$ cat src/rtl/sync_fifo_pkg.sv
// Shared constants and helpers for the parametrised synchronous FIFO.
package sync_fifo_pkg;

  localparam int FIFO_DEF_WIDTH = 8;
  localparam int FIFO_DEF_DEPTH = 16;

  function automatic int fifo_addr_w(input int depth);
    return $clog2(depth);
  endfunction

endpackage

$ cat src/rtl/sync_fifo_mem.sv
// FIFO storage: one synchronous write port, one asynchronous read port.
module sync_fifo_mem
  import sync_fifo_pkg::*;
#(
  parameter  int DATA_WIDTH = FIFO_DEF_WIDTH,
  parameter  int DEPTH      = FIFO_DEF_DEPTH,
  localparam int ADDR_W     = fifo_addr_w(DEPTH)
) (
  input  logic                  clk,
  input  logic                  wr_en,
  input  logic [ADDR_W-1:0]     wr_addr,
  input  logic [DATA_WIDTH-1:0] wr_data,
  input  logic [ADDR_W-1:0]     rd_addr,
  output logic [DATA_WIDTH-1:0] rd_data
);

  // Contents are deliberately not reset; validity is tracked by the pointers.
  logic [DATA_WIDTH-1:0] mem [DEPTH];

  always_ff @(posedge clk) begin
    if (wr_en) begin
      mem[wr_addr] <= wr_data;
    end
  end

  assign rd_data = mem[rd_addr];

endmodule

$ cat src/rtl/sync_fifo_param.sv
// Parametrised single-clock FIFO with registered or fall-through read,
// occupancy, almost flags and registered overflow/underflow pulses.
module sync_fifo_param
  import sync_fifo_pkg::*;
#(
  parameter int DATA_WIDTH = FIFO_DEF_WIDTH,
  parameter int DEPTH      = FIFO_DEF_DEPTH,
  parameter int AF_THRESH  = DEPTH - 2,
  parameter int AE_THRESH  = 2,
  parameter int FWFT       = 0
) (
  input  logic                          clk,
  input  logic                          rst,
  input  logic                          w_en,
  input  logic                          r_en,
  input  logic [DATA_WIDTH-1:0]         data_in,
  output logic [DATA_WIDTH-1:0]         data_out,
  output logic                          full,
  output logic                          empty,
  output logic                          almost_full,
  output logic                          almost_empty,
  output logic [fifo_addr_w(DEPTH):0]   count,
  output logic                          overflow,
  output logic                          underflow
);

  localparam int ADDR_W = fifo_addr_w(DEPTH);
  localparam int PTR_W  = ADDR_W + 1;
  localparam logic [PTR_W-1:0] AF_T = PTR_W'(AF_THRESH);
  localparam logic [PTR_W-1:0] AE_T = PTR_W'(AE_THRESH);

  if ((DEPTH < 2) || ((DEPTH & (DEPTH - 1)) != 0)) begin : g_bad_depth
    $error("sync_fifo_param: DEPTH must be a power of two and at least 2");
  end
  if ((AF_THRESH < 1) || (AF_THRESH > DEPTH)) begin : g_bad_af
    $error("sync_fifo_param: AF_THRESH out of range 1..DEPTH");
  end
  if ((AE_THRESH < 0) || (AE_THRESH > DEPTH - 1)) begin : g_bad_ae
    $error("sync_fifo_param: AE_THRESH out of range 0..DEPTH-1");
  end
  if ((FWFT != 0) && (FWFT != 1)) begin : g_bad_fwft
    $error("sync_fifo_param: FWFT must be 0 or 1");
  end

  logic [PTR_W-1:0]      wr_ptr;
  logic [PTR_W-1:0]      rd_ptr;
  logic                  wr_acc;
  logic                  rd_acc;
  logic [DATA_WIDTH-1:0] rd_data;

  // Flags come only from registered pointers, so no request-to-output path.
  assign count        = wr_ptr - rd_ptr;
  assign empty        = (wr_ptr == rd_ptr);
  assign full         = (wr_ptr[ADDR_W] != rd_ptr[ADDR_W]) &&
                        (wr_ptr[ADDR_W-1:0] == rd_ptr[ADDR_W-1:0]);
  assign almost_full  = (count >= AF_T);
  assign almost_empty = (count <= AE_T);

  assign wr_acc = w_en && !full;
  assign rd_acc = r_en && !empty;

  always_ff @(posedge clk or negedge rst) begin
    if (!rst) begin
      wr_ptr    <= '0;
      rd_ptr    <= '0;
      overflow  <= 1'b0;
      underflow <= 1'b0;
    end else begin
      if (wr_acc) begin
        wr_ptr <= wr_ptr + PTR_W'(1);
      end
      if (rd_acc) begin
        rd_ptr <= rd_ptr + PTR_W'(1);
      end
      overflow  <= w_en && full;
      underflow <= r_en && empty;
    end
  end

  sync_fifo_mem #(
    .DATA_WIDTH (DATA_WIDTH),
    .DEPTH      (DEPTH)
  ) u_mem (
    .clk     (clk),
    .wr_en   (wr_acc),
    .wr_addr (wr_ptr[ADDR_W-1:0]),
    .wr_data (data_in),
    .rd_addr (rd_ptr[ADDR_W-1:0]),
    .rd_data (rd_data)
  );

  if (FWFT != 0) begin : g_fwft
    assign data_out = empty ? '0 : rd_data;
  end else begin : g_reg_read
    logic [DATA_WIDTH-1:0] dout_q;

    always_ff @(posedge clk or negedge rst) begin
      if (!rst) begin
        dout_q <= '0;
      end else if (rd_acc) begin
        dout_q <= rd_data;
      end
    end

    assign data_out = dout_q;
  end

endmodule

$ cat config.mk
export PLATFORM = ihp-sg13g2
export DESIGN_NAME = sync_fifo_param
export DESIGN_NICKNAME = d
export VERILOG_FILES = /design/src/rtl/sync_fifo_pkg.sv /design/src/rtl/sync_fifo_mem.sv /design/src/rtl/sync_fifo_param.sv
export SDC_FILE = /design/constraint.sdc
export NUM_CORES = 1
export LEC_CHECK = 0
export ABC_AREA = 0
export BUFFER_PORTS_ARGS = -buffer_cell sg13g2_buf_2
export CAP_MARGIN = 15
export CELL_PAD_IN_SITES_DETAIL_PLACEMENT = 2
export CELL_PAD_IN_SITES_GLOBAL_PLACEMENT = 2
export CORE_MARGIN = 20
export CORE_UTILIZATION = 50
export CTS_BUF_LIST = sg13g2_buf_16
export DETAILED_ROUTE_END_ITERATION = 10
export PLACE_DENSITY_LB_ADDON = 0.2
export SYNTH_ARGS = -nofsm -noshare
export SYNTH_HDL_FRONTEND = slang
export SYNTH_HIERARCHICAL = 1
export SYNTH_SLANG_ARGS = --single-unit
$ cat constraint.sdc
create_clock -name clk -period 3.81 [get_ports clk]
set_clock_uncertainty 0.1 [all_clocks]
set_input_delay 1.143 -clock clk [delete_from_list [all_inputs] [get_ports clk]]
set_output_delay 1.143 -clock clk [all_outputs]
set_load 0.02 [all_outputs]
# After elaboration in Yosys (flattened, before gate mapping)
# Memories as Yosys holds them, arrays and structs flattened. A register that Yosys moved wholly into a read port is not among the register bits.
# Cells that the tools add are included.
[op_classes]
n_addsub = 3
order_cmp = 2
n_eq_ne = 3
n_mux = 2
reduce_logical = 8
[ops]
columns = ["cell", "count"]
rows = [
  ["$add 5x1->5 const B", 2],
  ["$eq 5x5->1", 1],
  ["$ge 5x4->1 const B", 1],
  ["$le 5x2->1 const B", 1],
  ["$logic_and 1x1->1", 5],
  ["$sub 5x5->5", 1],
  ["$eq 4x4->1", 1],
  ["$logic_not 1->1", 3],
  ["$mux 1", 2],
  ["$ne 1x1->1", 1],
]
[word_totals]
regBits = 12
ram_bits = 128
inputBits = 12
out_inout_bits = 19
elab_cells = 23
memories = 1
[mem_list]
columns = ["memory", "words", "width", "read_ports", "rd_ports_with_merged_regs", "write_ports", "line_no", "text"]
rows = [
  ["u_mem.mem", 16, 8, 1, 1, 1, "sync_fifo_mem.sv:18", "logic [DATA_WIDTH-1:0] mem [DEPTH];"],
]

# Longest topological paths before layout
# Gate-level depths: netlist of the first run.
[depth]
word_depth = 6
depth_mapped = 9
depth_no_buf = 7

# By module
# Netlist of the first run, hierarchy kept.
[by_module_without_submodules]
columns = ["module", "n_inst", "cells_each", "area_each_um2", "seq_area_each_um2"]
rows = [
  ["sync_fifo_mem", 1, 386, 10922.1, 6270.6],
  ["sync_fifo_param", 1, 119, 2146.4, 979.8],
]

# Worst setup path after synthesis of the first run
# OpenSTA, ideal clock, no wires.
[synth_path]
path_type = "register to output"
startpoint = "register rd_ptr[1]"
endpoint = "output almost_full"
arrival_time_ns = 1.112
required_ns = 2.567
setup_slack_ns = 1.455
path_stages_with_launch = 7
path_buffers = 1
path_cell_list = "dfrbpq_1 -> buf_8 -> nor2b_1 -> a221oi_1 -> o21ai_1 -> a21oi_1 -> o21ai_1"
[synth_via]
elab_chain_cells = 2
[synth_lines]
columns = ["item", "line_no", "text"]
rows = [
  ["from (decl)", "sync_fifo_param.sv:46", "logic [PTR_W-1:0] rd_ptr;"],
  ["from (signal assigned)", "sync_fifo_param.sv:73", "rd_ptr <= rd_ptr + PTR_W'(1);"],
  ["$sub 5x5->5", "sync_fifo_param.sv:52", "assign count = wr_ptr - rd_ptr;"],
  ["$ge 5x4->1", "sync_fifo_param.sv:56", "assign almost_full = (count >= AF_T);"],
  ["to (decl)", "sync_fifo_param.sv:20", "output logic almost_full,"],
]
# Every way passes these cells.

# Worst setup path after layout of the first run
# Same ends and word-level chain as after synthesis.

==> results of run 1 <==
[layer usage]
layer   global-route usage, %  share of wire (%)  vias up
Metal1                      -                  -     2267
Metal2                   25.7                 58     2255
Metal3                   13.4                 39       89
Metal4                  0.194                2.9        0
Metal5                      0                  0        -
[path summary, 6_finish.rpt]
kind	end	slack [ns]	cells past startpoint
setup reg to reg	u_mem/mem[4][7]$_DFFE_PP_	1.26	7
hold reg to reg	u_mem/mem[12][5]$_DFFE_PP_	0.22	1
max in group asynchronous	data_out[7]$_DFFE_PN0P_	2.30	2
min in group asynchronous	rd_ptr[2]$_DFFE_PN0P_	0.98	1
hold / removal	u_mem/mem[12][5]$_DFFE_PP_	0.22	1
setup / recovery	almost_full	0.81	7
[flip-flops by register name, summed over array words and instances (netlist names)]
name,cells
wr_ptr,5
underflow,1
rd_ptr,5
overflow,1
data_out,8
u_mem/mem,128
[Yosys cell counts]
cell type / instances / area, um^2
nor3_2: 3 / 49.0
nand4_1: 5 / 54.4
buf_2: 7 / 63.5
buf_4: 9 / 131
or3_2: 1 / 14.5
nor2b_1: 7 / 63.5
nand3_1: 6 / 54.4
buf_1: 20 / 145
or2_2: 1 / 10.9
a22oi_1: 16 / 174
nor2_2: 1 / 10.9
nor3_1: 5 / 45.4
a221oi_1: 3 / 43.5
nor4_1: 2 / 21.8
buf_8: 16 / 377
nand3b_1: 2 / 25.4
nand2_1: 18 / 131
tiehi: 1 / 7.26
inv_1: 4 / 21.8
xnor2_1: 12 / 174
and2_1: 5 / 45.4
mux2_1: 128 / 2320
and3_1: 2 / 25.4
mux4_1: 32 / 1220
nand2b_1: 6 / 54.4
or4_2: 1 / 16.3
nor2b_2: 1 / 12.7
a21o_1: 1 / 12.7
nor2_1: 15 / 109
dfrbpq_1: 148 / 7250
or3_1: 2 / 25.4
mux2_2: 8 / 160
xor2_1: 8 / 116
a21oi_1: 5 / 45.4
o21ai_1: 4 / 36.3
[worst max-delay path: cells and delay by family (launching register included)]
family	cells	cell delay (ns)
AOI/OAI and AO/OA	4	0.61
buffers and inverters	2	0.32
DFF	1	0.29
and+or+nand+nor	1	0.26
[final cells by class]
cell class,instances,share of cell area (%)
clock buffer,49,13.8
clock inverter,12,0.404
inverter,4,0.135
multi-input combinational,300,31.4
sequential,148,44.9
tie,128,5.75
timing repair buffer,74,3.66
[power groups by stage]
stage | Sequential, mW | Clock [mW] | Combinational [mW]
floorplan | 3.35 | 0 | 1.66
global placement | 3.42 | 0 | 1.96
detailed placement | 3.46 | 0 | 2.01
CTS | 3.48 | 2.56 | 2.11
global route | 3.54 | 2.63 | 2.27
finish | 3.48 | 2.55 | 2.10
[per-stage QoR]
stage	std cells	power, mW	worst slack (ns)
2_1_floorplan	632	5.01	1.45
3_3_place_gp	654	5.39	1.04
3_5_place_dp	654	5.47	0.922
4_1_cts	715	8.15	0.780
5_1_grt	715	8.44	0.628
6_report	715	8.13	0.807
[cell families after synthesis]
group / Yosys count
DFF: 148
buffers and inverters: 56
AOI/OAI and AO/OA: 29
muxes: 168
xor gates and xnor gates: 20
and+or+nand+nor: 83
other: 1
[layout by cell type, fill, tap and decap left out]
master,instances
a21o_1,1
a21oi_1,5
a221oi_1,3
a22oi_1,16
and2_1,5
and3_1,2
buf_1,44
buf_16,49
buf_2,30
dfrbpq_1,148
inv_1,16
mux2_1,128
mux2_2,8
mux4_1,32
nand2_1,18
nand2b_1,6
nand3_1,6
nand3b_1,2
nand4_1,5
nor2_1,15
nor2_2,1
nor2b_1,7
nor2b_2,1
nor3_1,5
nor3_2,3
nor4_1,2
o21ai_1,4
or2_2,1
or3_1,2
or3_2,1
or4_2,1
tiehi,128
xnor2_1,12
xor2_1,8
==> metrics.yaml, run 1 <==
place:
  gp_congestion: 0.508
  hpwl_um: 17300
  portBuffers: 30
  placed_area_um2: 13900
worst_setup_path:
  startpoint_type: "flop"
  cp_cell_sequence: "buf_1 -> nor2b_1 -> a221oi_1 -> o21ai_1 -> a21oi_1 -> o21ai_1 -> buf_2"
  worstReg2RegStart: "rd_ptr[3]$_DFFE_PN0P_"
  cp_max_fo: 8
  crit_path_frequent_cell: "o21ai_1"
  end_kind: "output pin"
  arrival_ns: 1.76
  startpoint: "rd_ptr[1]$_DFFE_PN0P_"
  max_stage_delay_ns: 0.29
  critPathKind: "flop to output pin"
  slowest_stage: "dfrbpq_1"
  required_ns: 2.57
floorplan:
  die_area_um2: 40700
  start_util_pct: 51.0
  pin_count: 31
  die_h_um: 202
  core.rowCount: 42
  die_width_um: 202
  taps: 0
  core_um2: 25600
yosys:
  avgSynthCellArea_um2: 25.9
  synth_comb_area_leader: "multiplexers"
  syn_inst: 505
  yosys_warnings: 4
  synth_compound_area_share_pct: 2.38
  ys_seq_area_share_pct: 55.5
  ys_ff_latch: 148
  synth_xor_area_share_pct: 2.22
  synthMuxAreaShare_pct: 28.3
  ys_types: 35
  syn-cell-area_um2: 13100
  synth-simple-area-share_pct: 5.89
global_routing:
  gr-usage-all-layers_pct: 9.46
  grt_pass1_wl_um: 42700
  grt_max_degree: 17
  grt_pass1_vias: 5178
  antenna_found_initial: 0
  grt-ovfl-total: 0
pwr:
  switching_share_pct: 24.6
  power_frac_seq_pct: 42.8
  comb_power_share_pct: 25.8
  p_int_mw: 6.13
  switchingPower_mw: 2.00
  power.density_cell_area_nw_per_um2: 503
  p_clk_share_pct: 31.3
  total_leakage_power_nw: 724
  ir_drop_mv: 4.86
clocking:
  clock_latency_ns: 0.29
  root_buffer: "buf_16"
  hold_buffers: 0
  clockBufferDepth: 3
  htreeDepth: 5
  clk_pin_slew_worst_paths_ns: 0.02
  cts_tree: "done"
  cts_buffers: 49
  cts_setup_buffers: 0
  clock-sinks: 148
  cts_resized: 0
sta:
  layout_min_cycle_time_ns: 3.00
  hold_viol_final: 0
  rsz0062_at_grt: "false"
  setup_viol: 0
  maxSlewHeadroom_pct: 65.9
  fin_tns_setup_ns: 0
  finalCritPeriodShare_pct: 78.8
  slew_viol_final: 0
  timing.hold.ws_ns: 0.215
  tightest_slew_ns: 0.856
  fmax_mhz: 333
  drv_fanout: 1
detailed_routing:
  wl_per_cell_um: 40.0
  first_pass_iters: 4
  wl_metal4_um: 825
  viasPerCell: 6.45
  drc: 0
  antenna_left: 0
  drtIter0Drc: 215
  wl_metal3_um: 11200
  wl_um: 28600
  vias: 4611
  wl_metal2_um: 16500
finish:
  multiInputGateArea_um2: 5070
  fillers: 1257
  fin_nets: 717
  final_util_pct: 63.1
  seqCellArea_um2: 7250
  layout-drive-gt1-share_pct: 13.3
  syn2layout_area_growth_pct: 23.6
  fin_area_um2: 16200
  n_antenna_cell: 0
status:
  outcome: "finished, violations left"
  violations: "max-fanout violations"
worst_hold_path:
  hold_class: "flop to flop"
  min_from: "u_mem/mem[12][5]$_DFFE_PP_"
run:
  drv_cap: 0
(Power assumes the default switching activity.)
==> inputs of run 2 (changes only) <==
--- a/config.mk
+++ b/config.mk
@@ -11,7 +11,7 @@
 export CELL_PAD_IN_SITES_DETAIL_PLACEMENT = 2
 export CELL_PAD_IN_SITES_GLOBAL_PLACEMENT = 2
 export CORE_MARGIN = 20
-export CORE_UTILIZATION = 50
+export CORE_UTILIZATION = 42
 export CTS_BUF_LIST = sg13g2_buf_16
 export DETAILED_ROUTE_END_ITERATION = 10
 export PLACE_DENSITY_LB_ADDON = 0.2
==> constraint.sdc (replaced) <==
create_clock -name clk -period 2.7 [get_ports clk]
set_clock_uncertainty 0.1 [all_clocks]
set_input_delay 0.81 -clock clk [delete_from_list [all_inputs] [get_ports clk]]
set_output_delay 0.81 -clock clk [all_outputs]
set_load 0.02 [all_outputs]
==> run 2 against run 1 <==
Against the previous run: largest cell class unchanged; critical endpoint unchanged; global-route usage decreased by 1.8 points; the run still ends with max-fanout violations unresolved; via count decreased by 4.2%; worst setup slack got worse by 0.62 ns; first-iteration DRC count decreased by 17%.
==> metrics.yaml, run 2 (synthesis results as in run 1) <==
status:
  outcome: "finished, violations left"
  violations: "max-fanout violations"
sta:
  slew_viol_final: 0
  drv_fanout: 1
  setup_viol: 0
  tightest_slew_ns: 0.553
  fmax_mhz: 398
  hold_viol_final: 0
  maxSlewHeadroom_pct: 77.9
  rsz0062_at_grt: "false"
  finalCritPeriodShare_pct: 93.0
  fin_tns_setup_ns: 0
  layout_min_cycle_time_ns: 2.51
place:
  placed_cells: 664
  hpwl_um: 17900
  gp_congestion: 0.498
  portBuffers: 30
global_routing:
  grt_pass1_wl_um: 40100
  antenna_found_initial: 0
  grt-ovfl-total: 0
  gr-usage-all-layers_pct: 7.63
  grt_pass1_vias: 5128
  grt_max_degree: 17
worst_setup_path:
  critPathKind: "flop to output pin"
  startpoint_type: "flop"
  worstReg2RegStart: "rd_ptr[0]$_DFFE_PN0P_"
  r2r_cells: 8
  end_kind: "output pin"
  regToRegEndpoint: "u_mem/mem[7][7]$_DFFE_PP_"
  arrival_ns: 1.60
  required_ns: 1.79
  reg2reg_setup_slack_ns: 0.47
  cp_max_fo: 8
floorplan:
  die_width_um: 216
  start_util_pct: 43.6
  die_h_um: 216
  core_um2: 30000
  pin_count: 31
  core.rowCount: 45
  taps: 0
  die_area_um2: 46800
clocking:
  cts_tree: "done"
  cts_setup_buffers: 0
  root_buffer: "buf_16"
  clock-sinks: 148
  htreeDepth: 5
  clock_latency_ns: 0.29
  cts_buffers: 49
  hold_buffers: 0
  clk_pin_slew_worst_paths_ns: 0.02
  cts_resized: 0
  clockBufferDepth: 3
finish:
  fin_nets: 727
  top_register: "u_mem/mem"
  layout-drive-gt1-share_pct: 13.2
  n_antenna_cell: 0
  layout.cells.non_filler: 725
  largest_reg_flops: 128
  layout_commonest_cell: "dfrbpq_1"
  syn2layout_area_growth_pct: 24.2
  final_cell_mix: "dfrbpq_1, mux2_1, tiehi, buf_1, buf_16"
worst_hold_path:
  holdPathStages: 1
  holdPathEnd: "u_mem/mem[12][4]$_DFFE_PP_"
  min_from: "u_mem/mem[12][4]$_DFFE_PP_"
  hold_class: "flop to flop"
detailed_routing:
  antenna_left: 0
  wl_per_cell_um: 35.9
  vias: 4417
  drc: 0
  first_pass_iters: 4
  viasPerCell: 6.09
  drtIter0Drc: 178
  wl_um: 26000
pwr:
  total_leakage_power_nw: 980
  ir_drop_mv: 7.94
  power.density_cell_area_nw_per_um2: 698
run:
  drv_cap: 0
[run 2: cell types whose count changed in the layout (fill, tap and decap cells not counted), sizes merged]
| cell | change |
|---|---|
| buf | +10 |
[run 2: layout make-up]
cell class | count | area (um^2)
Inverter | 4 | 21.8
Sequential cell | 148 | 7250
Fill cell | 1640 | 13700
Clock inverter | 12 | 65.3
Clock buffer | 49 | 2220
Multi-Input combinational cell | 300 | 5070
Tie cell | 128 | 929
Timing Repair Buffer | 84 | 666
[run 2: worst max-delay path by stage]
stage                                     start                         to  slack, ns
after floorplan           rd_ptr[1]$_DFFE_PN0P_                almost_full       0.68
final                     rd_ptr[1]$_DFFE_PN0P_                almost_full       0.19
after detailed placement                   w_en  u_mem/mem[7][5]$_DFFE_PP_       0.43
after CTS                 rd_ptr[1]$_DFFE_PN0P_                almost_full       0.17
after global placement                     w_en  u_mem/mem[6][0]$_DFFE_PP_       0.47
after global routing      rd_ptr[1]$_DFFE_PN0P_                almost_full      0.003
[run 2: worst max-delay path: stages (launching register included)]
cell,delay [ns]
dfrbpq_1,0.20
buf_1,0.16
nor2b_1,0.26
a221oi_1,0.12
o21ai_1,0.21
a21oi_1,0.13
o21ai_1,0.11
buf_2,0.12
[run 2: per-stage QoR]
step	total power, mW	setup slack, ns	instance area, um^2	utilization, %	hold WS (ns)
2_1_floorplan	7.07	0.678	14000	-	0.186
3_3_place_gp	7.63	0.465	13900	46.5	0.203
3_5_place_dp	7.76	0.427	13900	46.5	0.210
4_1_cts	11.4	0.166	16200	54.2	0.218
5_1_grt	11.8	0.00334	16200	54.2	0.225
6_report	11.3	0.188	16200	54.2	0.216
[run 2: routing by layer]
| layer | wire length [um] | vias up | GRT usage (%) | part of all wire [%] |
|---|---|---|---|---|
| Metal3 | 10800 | 32 | 11.5 | 42 |
| Metal2 | 15100 | 2098 | 20.0 | 58 |
| Metal4 | 117 | 0 | 0 | 0.45 |
| Metal5 | 0 | - | 0 | 0 |
| Metal1 | - | 2287 | - | - |
[run 2: power by group]
group / total [mW] / switching [mW] / internal, mW
Combinational: 2.89 / 1.30 / 1.59
Clock: 3.57 / 0.933 / 2.64
Sequential: 4.87 / 0.444 / 4.43
Total: 11.3 / 2.68 / 8.65
==> inputs of run 3 (changes only) <==
--- a/config.mk
+++ b/config.mk
@@ -15,6 +15,8 @@
 export CTS_BUF_LIST = sg13g2_buf_16
 export DETAILED_ROUTE_END_ITERATION = 10
 export PLACE_DENSITY_LB_ADDON = 0.2
+export RECOVER_POWER = 25
+export SLEW_MARGIN = 0
 export SYNTH_ARGS = -nofsm -noshare
 export SYNTH_HDL_FRONTEND = slang
 export SYNTH_HIERARCHICAL = 1
==> run 3 against run 2 <==
Against the previous run: the flow still finishes with violations (max-fanout violations); maximum frequency is essentially flat; flip-flop and latch count is the same; clock-buffer cell count unchanged; wire length is essentially flat; largest cell class unchanged; largest power group unchanged.
==> metrics.yaml, run 3 (synthesis results as in run 1) <==
clocking:
  clock_latency_ns: 0.29
  hold_buffers: 0
  clock-sinks: 148
  clockBufferDepth: 3
  clk_pin_slew_worst_paths_ns: 0.02
  root_buffer: "buf_16"
  cts_setup_buffers: 0
  cts_tree: "done"
  cts_resized: 0
  cts_buffers: 49
  htreeDepth: 5
floorplan:
  core.rowCount: 45
  core_um2: 30000
  die_h_um: 216
  die_width_um: 216
  taps: 0
  die_area_um2: 46800
  start_util_pct: 43.6
  pin_count: 31
detailed_routing:
  wl_per_cell_um: 35.9
  antenna_left: 0
  routed.top_layer: "Metal4"
  first_pass_iters: 4
  viasPerCell: 6.10
  drtIter0Drc: 169
  drc: 0
  wl_metal3_um: 10900
  wl_metal2_um: 15100
  wl_um: 26000
  wl_metal4_um: 68
  vias: 4422
pwr:
  ir_drop_mv: 7.96
  switchingPower_mw: 2.68
  power_frac_seq_pct: 43.0
  p_int_mw: 8.64
  p_clk_share_pct: 31.6
  switching_share_pct: 23.7
  power.density_cell_area_nw_per_um2: 698
  total_leakage_power_nw: 979
  comb_power_share_pct: 25.4
sta:
  maxSlewHeadroom_pct: 77.6
  rsz0062_at_grt: "false"
  drv_fanout: 1
  hold_viol_final: 0
  layout_min_cycle_time_ns: 2.51
  finalCritPeriodShare_pct: 92.9
  timing.hold.ws_ns: 0.216
  fin_tns_setup_ns: 0
  fin_ws_ns: 0.190
  fmax_mhz: 398
  setup_viol: 0
  slew_viol_final: 0
  tightest_slew_ns: 0.562
worst_setup_path:
  startpoint_type: "flop"
  end_kind: "output pin"
  cp_max_fo: 8
  arrival_ns: 1.60
  critPathKind: "flop to output pin"
  required_ns: 1.79
global_routing:
  gr-usage-all-layers_pct: 7.63
  antenna_found_initial: 0
  grt-ovfl-total: 0
  grt_pass1_vias: 5128
  grt_pass1_wl_um: 40100
  grt_max_degree: 17
finish:
  fin_nets: 727
  fin_area_um2: 16200
  syn2layout_area_growth_pct: 24.0
  largest_reg_flops: 128
  n_antenna_cell: 0
  final_cell_mix: "dfrbpq_1, mux2_1, tiehi, buf_1, buf_16"
  layout_commonest_cell: "dfrbpq_1"
  top_register: "u_mem/mem"
  layout-drive-gt1-share_pct: 11.4
worst_hold_path:
  hold_class: "flop to flop"
place:
  placed_area_um2: 13900
  portBuffers: 30
  hpwl_um: 17900
  gp_congestion: 0.498
  dpl_worst_slack_ns: 0.427
run:
  drv_cap: 0
status:
  violations: "max-fanout violations"
  outcome: "finished, violations left"
[run 3: changes by cell type in the layout (fill, tap and decap cells not counted)]
cell,delta
buf_2,-12
nor2_2,-1
nor2_1,+1
buf_1,+12
[run 3: critical path, stage by stage (launching register included)]
cell and delay (ns):
dfrbpq_1 0.20, buf_1 0.16, nor2b_1 0.26, a221oi_1 0.12, o21ai_1 0.21, a21oi_1 0.13
o21ai_1 0.11, buf_2 0.12
[run 3: final timing paths]
check                                           start                    endpoint  slack (ns)  cells past startpoint
max reg2reg                     rd_ptr[0]$_DFFE_PN0P_  u_mem/mem[14][1]$_DFFE_PP_        0.45                      8
max in group asynchronous                         rst     data_out[0]$_DFFE_PN0P_        1.40                      2
min in group asynchronous                         rst         underflow$_DFF_PN0_        0.74                      1
max                             rd_ptr[1]$_DFFE_PN0P_                 almost_full        0.19                      7
min                        u_mem/mem[12][4]$_DFFE_PP_  u_mem/mem[12][4]$_DFFE_PP_        0.22                      1
min reg2reg                u_mem/mem[12][4]$_DFFE_PP_  u_mem/mem[12][4]$_DFFE_PP_        0.22                      1
[run 3: metrics by stage]
step	utilization (%)	cells	power [mW]
2_1_floorplan	-	632	7.07
3_3_place_gp	46.5	664	7.63
3_5_place_dp	46.5	664	7.76
4_1_cts	54.2	725	11.4
5_1_grt	54.1	725	11.8
6_report	54.1	725	11.3
[run 3: routing by layer]
layer	up-vias	track usage [%]
Metal5	-	0
Metal1	2287	-
Metal2	2111	20.0
Metal4	0	0
Metal3	24	11.5
[run 3: power by group through the flow]
stage | Combinational [mW] | Sequential, mW | Clock (mW)
final | 2.87 | 4.87 | 3.57
after global placement | 2.79 | 4.84 | 0
after CTS | 2.92 | 4.88 | 3.60
after floorplan | 2.34 | 4.72 | 0
after detailed placement | 2.88 | 4.88 | 0
after global routing | 3.13 | 4.95 | 3.72
[run 3: area by class of cell]
type                       count  area (um^2)
tie                          128          929
sequential                   148         7250
multi-input combinational    300         5070
inverter                       4         21.8
clock inverter                12         65.3
fill                        1648        13800
timing repair buffer          84          644
clock buffer                  49         2220
